[config.mk]
export PLATFORM = asap7
export DESIGN_NAME = rose_delay_responder
export DESIGN_NICKNAME = d
export VERILOG_FILES = /design/src/rtl/rose_delay_responder.sv
export SDC_FILE = /design/constraint.sdc
export NUM_CORES = 1
export LEC_CHECK = 0
export ABC_AREA = 1
export BUFFER_PORTS_ARGS = -buffer_cell BUFx2_ASAP7_75t_R
export CAP_MARGIN = 15
export CORE_AREA = 1 1 10.1 10.3
export CORNER = BC
export DETAILED_ROUTE_END_ITERATION = 10
export DIE_AREA = 0 0 11.1 11.3
export GPL_TIMING_DRIVEN = 0
export SYNTH_ARGS = -nofsm -noshare
export SYNTH_HDL_FRONTEND = slang
export SYNTH_SLANG_ARGS = --single-unit
[constraint.sdc]
# times in ps, capacitances in fF
create_clock -name clk -period 240 [get_ports clk]
set_clock_uncertainty 20 [all_clocks]
set_input_delay 48 -clock clk [delete_from_list [all_inputs] [get_ports clk]]
set_output_delay 48 -clock clk [all_outputs]
set_load 2 [all_outputs]
[src/rtl/rose_delay_responder.sv]
// Responder for "$rose(signal_0) |-> ##DELAY signal_1": each accepted 0->1 edge on
// signal_0 becomes exactly one signal_1 pulse, seen by a sampler DELAY cycles later.
module rose_delay_responder #(
  parameter int DELAY = 2,
  parameter int CNT_W = 8
) (
  input  logic             clk,
  input  logic             rst_n,
  input  logic             enable,
  input  logic             signal_0,
  output logic             signal_1,
  output logic [4:0]       pending,
  output logic [CNT_W-1:0] rise_cnt,
  output logic [CNT_W-1:0] resp_cnt
);

  logic             prev_s0;
  logic [DELAY-1:0] pipe;
  logic             rise;

  function automatic logic [CNT_W-1:0] sat_inc(input logic [CNT_W-1:0] v, input logic inc);
    if (inc && (v != {CNT_W{1'b1}}))
      return v + CNT_W'(1);
    return v;
  endfunction

  // prev_s0 clears to 0 so a level already high at the first post-reset edge counts as a rise
  assign rise     = signal_0 & ~prev_s0 & enable;
  assign signal_1 = pipe[DELAY-1];

  always_ff @(posedge clk or negedge rst_n) begin
    if (!rst_n) begin
      prev_s0  <= 1'b0;
      pipe     <= '0;
      pending  <= '0;
      rise_cnt <= '0;
      resp_cnt <= '0;
    end else begin
      prev_s0 <= signal_0;
      pipe[0] <= rise;
      for (int i = 1; i < DELAY; i++)
        pipe[i] <= pipe[i-1];
      // a pulse counts as issued on the edge that samples it high
      pending  <= pending + 5'(rise) - 5'(signal_1);
      rise_cnt <= sat_inc(rise_cnt, rise);
      resp_cnt <= sat_inc(resp_cnt, signal_1);
    end
  end

endmodule

==> impl_metrics.tcl, run 1 <==
set metrics [dict create \
    cp_slowest_cell "DFFASRHQNx1" \
    cellLeakagePower_nw 12.4 \
    setup_violations 0 \
    gp_congestion 0.486 \
    ys_types 23 \
    routed_wirelength_um 306 \
    hold_violations 0 \
    powerDensity_mw_per_mm2 26500 \
    pre_cts_slack_ps -18.1 \
    synthCells 137 \
    grt_pass1_vias 1168 \
    dp.cells 253 \
    firstDrtPassIters 2 \
    path_cells "AND3x1, BUFx6f, NOR2x2, NOR2x1, NOR2x1, FAx1, AND3x1, AO21x1, XOR2x2" \
    worstMarginPinSlew_ps 80.9 \
    worstSetupStartpointType "flop" \
    port_buffers 25 \
    yosysWarnings 1 \
    grt_overflow 0 \
    grt_start_max_net_pins 25 \
    async_flop_share_pct 100 \
    ys_seq_area_share_pct 45.3 \
    yosys_register_bits 24 \
    syn_area_um2 20.1 \
    final_nets 201 \
    cts_inserted_buffers 3 \
    drv_cap 0 \
    drc 0 \
    utilization_pct 30.9 \
    start_util_pct 24.1 \
    cts_tree "built" \
    path_clk_slew_ps 29 \
    critPathKind "reg2reg" \
    fin_crit_sh_pct 96.8 \
    total_power_mw 0.682 \
    syn_avg_cell_area_um2 0.147 \
    grtUsageTotal_pct 3.21 \
    ant_nets 0 \
    dieWidth_um 11.1 \
    dp_hpwl_um 244 \
    peakVddDrop_mv 3.74 \
    n_antenna_cell 0 \
    hp-class "in2async" \
    routedWlPerCell_um 1.17 \
    placementRows 34 \
    clock_path_buffers 2 \
    viasPerCell 4.63 \
    cp.arrival_ps 239 \
    drive_gt1_share_pct 33.5 \
    ios 26 \
    root_buffer "BUFx2" \
    post-route-min-period_ps 232 \
    cpPeakStageDelay_ps 43 \
    ys.flop_type "DFFASRHQNx1" \
    num_vias 1214 \
    worst_slack_ps 7.60 \
    grt_pass1_wl_um 514 \
    clock_sinks 24 \
    fin_cells 262 \
    slew_violations 0 \
    rsz0062_at_grt "true" \
    cts_max_level 1 \
    required_ps 246 \
    worstPathMaxFanout 4 \
    worst_setup_path_end_kind "flop" \
    die_area_um2 125 \
    die_y_um 11.3 \
    fp.coreArea_um2 83.3 \
    slew_headroom_pct 74.7 \
    clk_latency_ps 36 \
    area_growth_pct 28.0 \
    status "completed" \
    cp.buffers_inverters 1 \
    drt-initial-drc-count 29 \
    critPathTopFamily "simple AND/OR/NAND/NOR gates" \
    max_freq_mhz 4300 \
]
cell usage in the layout, fill, tap and decap left out, types with 2 or more instances in the layout:
cell type / count
INVx2: 2
AOI21x1: 8
INVx1: 26
OAI21x1: 9
NOR2x2: 4
AND3x1: 3
TIEHIx1: 24
BUFx2: 33
NAND2x1: 8
AND2x2: 6
BUFx3: 3
NAND3x1: 4
NAND2x2: 2
AO21x1: 3
NOR2x1: 16
DFFASRHQNx1: 24
XOR2x2: 11
state kept, by name, indices dropped and copies added, names as in the netlist:
name	cells
prev_s0	1
pipe	2
rise_cnt	8
pending	5
resp_cnt	8
cells by family after synthesis:
logic type / Yosys count / share of synthesized area (%)
simple gates: 45 / 22.9
buf+inv: 32 / 8.42
flops: 24 / 45.3
compound gates: 22 / 12.6
xor+xnor: 12 / 9.65
fa+ha+maj: 1 / 1.02
other cells: 1 / 0.218
through the flow:
step	hold WS [ps]	cell area (um2)	TNS (ps)
after floorplan	10.8	21.1	0
after global placement	11.0	24.9	-14.3
after detailed placement	11.1	24.9	-18.1
after CTS	10.2	25.3	0
after global routing	9.24	25.7	-0.0745
final	10.7	25.7	0
report_power, final:
group | leakage, nW | total (mW) | internal, mW | switching, mW
sequential | 2.77 | 0.263 | 0.203 | 0.0592
clock | 0.130 | 0.0629 | 0.0172 | 0.0457
combinational | 9.55 | 0.356 | 0.181 | 0.175
total | 12.4 | 0.682 | 0.402 | 0.280
synthesized netlist by cell type (2+ instances only):
library cell | instances | area (um2)
AND2x2 | 7 | 0.612
NOR2x1 | 17 | 1.49
NAND2x1 | 8 | 0.700
AO21x1 | 3 | 0.262
NAND3x1 | 4 | 0.642
NOR2x2 | 3 | 0.437
DFFASRHQNx1 | 24 | 9.10
XOR2x2 | 11 | 1.76
NAND2x2 | 2 | 0.292
OAI21x1 | 9 | 1.05
BUFx2 | 2 | 0.146
AOI21x1 | 8 | 0.933
INVx1 | 26 | 1.14
AND3x1 | 3 | 0.262
INVx2 | 2 | 0.117
routing by layer:
metal,vias to the layer above,share of wire (%),track usage [%],wire [um]
M1,496,-,-,-
M2,660,40,6.89,121
M3,43,48,6.27,147
M4,15,7.2,1.29,22
M5,0,4.6,1.30,14
M6,0,0,0,0
M7,-,0,0,0
worst reg2reg max path: cells and delay by family, from the launching register on:
kind                     cells  stage delay (ps)
adder cells (fa/ha/maj)      1               30
AND/OR/NAND/NOR              5               80
flip-flops                   1               43
AO/OA/AOI/OAI                1               12
XOR/XNOR                     1               23
buffers and inverters        1               15
path summary, 6_finish.rpt:
path	from	end	slack, ps	depth (start not counted)
min in group clk	pipe[0]	pipe[1]	12	1
worst max-delay path	prev_s0	pending[4]	8	9
worst min register to register	pipe[0]	pipe[1]	12	1
worst max register to register	prev_s0	pending[4]	8	9
max in group asynchronous	rst_n	prev_s0	171	2
worst min-delay path	rst_n	resp_cnt[3]	11	2
what timing repair did:
item / in CTS / in global routing
gates resized for setup: 0 / 2
hold buffers: 3 / 0
setup buffers: 0 / 3
hold endpoints to repair: 3 / 0
endpoints found under the setup margin: 0 / 1
layout make-up:
cell class                      count  area [um2]
Sequential cell                    24        9.10
Timing Repair Buffer               31        2.30
Clock buffer                        3       0.219
Tap cell                           68        1.98
Inverter                           29        1.40
Tie cell                           24        1.05
Fill cell                         410        57.6
Multi-Input combinational cell     80        9.37
Buffer                              3       0.292
Power figures use the tool's default switching activity.
==> run 2: changes to the inputs <==
Settings changed: CORE_AREA 1 1 10.1 10.3 to 1 1 11.5 9.1, DIE_AREA 0 0 11.1 11.3 to 0 0 12.5 10.1.
==> run 2 against run 1 <==
Net effect:
- sequential share of layout area is 0.24 points higher
- core utilization rose by 0.42 points
- critical endpoint unchanged
- sequential power hardly changed
- critical path type unchanged
- critical path depth unchanged
- highest routed layer unchanged
- largest power group unchanged
- cell area fell by 0.68%
- non-clock buffer count unchanged
- clock power fell by 2%
==> impl_metrics.tcl, run 2 (same netlist as run 1, synthesis figures left out) <==
set metrics [dict create \
    drive_gt1_share_pct 34.5 \
    drc 0 \
    worstMarginPinSlew_ps 84.1 \
    grt_overflow 0 \
    status "completed" \
    layout.cells.most_common "BUFx2" \
    ios 26 \
    placementRows 29 \
    peakVddDrop_mv 6.84 \
    required_ps 244 \
    routed_wirelength_um 309 \
    port_buffers 25 \
    worstPathMaxFanout 3 \
    cp_common_cell "NOR2x2" \
    fp.coreArea_um2 81.6 \
    root_buffer "BUFx2" \
    slew_headroom_pct 73.7 \
    cpPeakStageDelay_ps 43 \
    crit_start "prev_s0" \
    grtUsageTotal_pct 3.31 \
    path_cells "AND3x1, BUFx6f, NOR2x2, NOR2x2, NOR2x2, FAx1, AND3x1, AO21x1, XOR2x2" \
    cts_max_level 1 \
    drv_cap 0 \
    path_clk_slew_ps 29 \
    rr_startpoint "prev_s0" \
    top_regs "resp_cnt (8), rise_cnt (8), pending (5)" \
    worst_slack_ps 8.05 \
    routedWlPerCell_um 1.23 \
    clock_sinks 24 \
    cellLeakagePower_nw 12.6 \
    gp_congestion 0.509 \
    start_util_pct 24.6 \
    powerDensity_mw_per_mm2 26800 \
    setup_violations 0 \
    post-route-min-period_ps 232 \
    worstSetupStartpointType "flop" \
    cts_inserted_buffers 3 \
    worst_setup_path_end_kind "flop" \
    num_vias 1216 \
    final_nets 201 \
    drt-initial-drc-count 11 \
    cts_tree "built" \
    utilization_pct 31.3 \
    slew_violations 0 \
    hp-class "in2async" \
    clk_latency_ps 36 \
    die_y_um 10.1 \
    critPathKind "reg2reg" \
    wl_m4_um 28 \
    clock_path_buffers 2 \
    cp_slowest_cell "DFFASRHQNx1" \
    max_freq_mhz 4310 \
    cp.arrival_ps 236 \
    dieWidth_um 12.5 \
    grt_pass1_vias 1187 \
    ant_nets 0 \
    hold_violations 0 \
    die_area_um2 126 \
    area_growth_pct 27.1 \
    n_antenna_cell 0 \
    fin_crit_sh_pct 96.6 \
    fillers 392 \
    r2r_slack_ps 8 \
    firstDrtPassIters 2 \
    wl_m2_um 138 \
    grt_start_max_net_pins 25 \
    most-common-layout-cells "BUFx2, INVx1, DFFASRHQNx1, TIEHIx1, NOR2x1" \
    grt_pass1_wl_um 530 \
    viasPerCell 4.83 \
    dp_hpwl_um 246 \
    wl_m3_um 133 \
    pre_cts_slack_ps -18.8 \
]
[run 2: stage by stage]
| stage | cell area, um2 | hold WS, ps | cells | total power [mW] | TNS [ps] |
|---|---|---|---|---|---|
| global route | 25.5 | 10.5 | 252 | 0.714 | -0.893 |
| detailed placement | 24.6 | 11.4 | 243 | 0.623 | -18.8 |
| global placement | 24.6 | 11.0 | 243 | 0.619 | -15.8 |
| floorplan | 21.1 | 10.8 | 160 | 0.546 | 0 |
| CTS | 25.3 | 10.0 | 251 | 0.685 | -0.355 |
| finish | 25.5 | 9.55 | 252 | 0.683 | 0 |
[run 2: metal layers]
metal	track usage [%]	vias to the layer above	share of wire (%)
M7	0	-	0
M6	0	0	0
M5	0.811	0	2.9
M4	1.84	11	9.1
M3	5.98	41	43
M2	7.64	669	45
M1	-	495	-
[run 2: what timing repair did]
| item | CTS | global route |
|---|---|---|
| hold endpoints to repair | 8 | 0 |
| setup buffers | 2 | 1 |
| setup endpoints to repair | 1 | 1 |
| pin swaps | 4 | 4 |
| gates cloned | 0 | 0 |
| resized for setup | 2 | 2 |
| hold buffers | 3 | 0 |
[run 2: layout make-up]
cell class,instances,area [um2],share of cell area (%)
clock buffers,3,0.219,0.856
tie cells,24,1.05,4.11
repair buffers,31,2.30,9.02
plain buffers,3,0.292,1.14
flip-flops and latches,24,9.10,35.6
well taps,58,1.69,6.62
multi-input cells,80,9.49,37.2
inverters,29,1.40,5.48
[run 2: final timing paths]
kind / cells after the start / endpoint
max reg2reg: 9 / pending[4]
max in group asynchronous: 2 / pending[1]
max: 9 / pending[4]
min in group clk: 1 / pipe[1]
min reg2reg: 1 / pipe[1]
min: 2 / resp_cnt[1]
[run 2: power breakdown]
group	switching, mW	internal [mW]
logic	0.176	0.182
clock network	0.0445	0.0172
registers	0.0604	0.203
total	0.281	0.402
[run 2: critical path, delay by kind of cell (launching register included)]
kind,cells,cell delay [ps]
XOR/XNOR,1,24
adder cells (fa/ha/maj),1,31
buffers and inverters,1,14
AO/OA/AOI/OAI,1,13
AND/OR/NAND/NOR,5,73
flip-flops,1,43
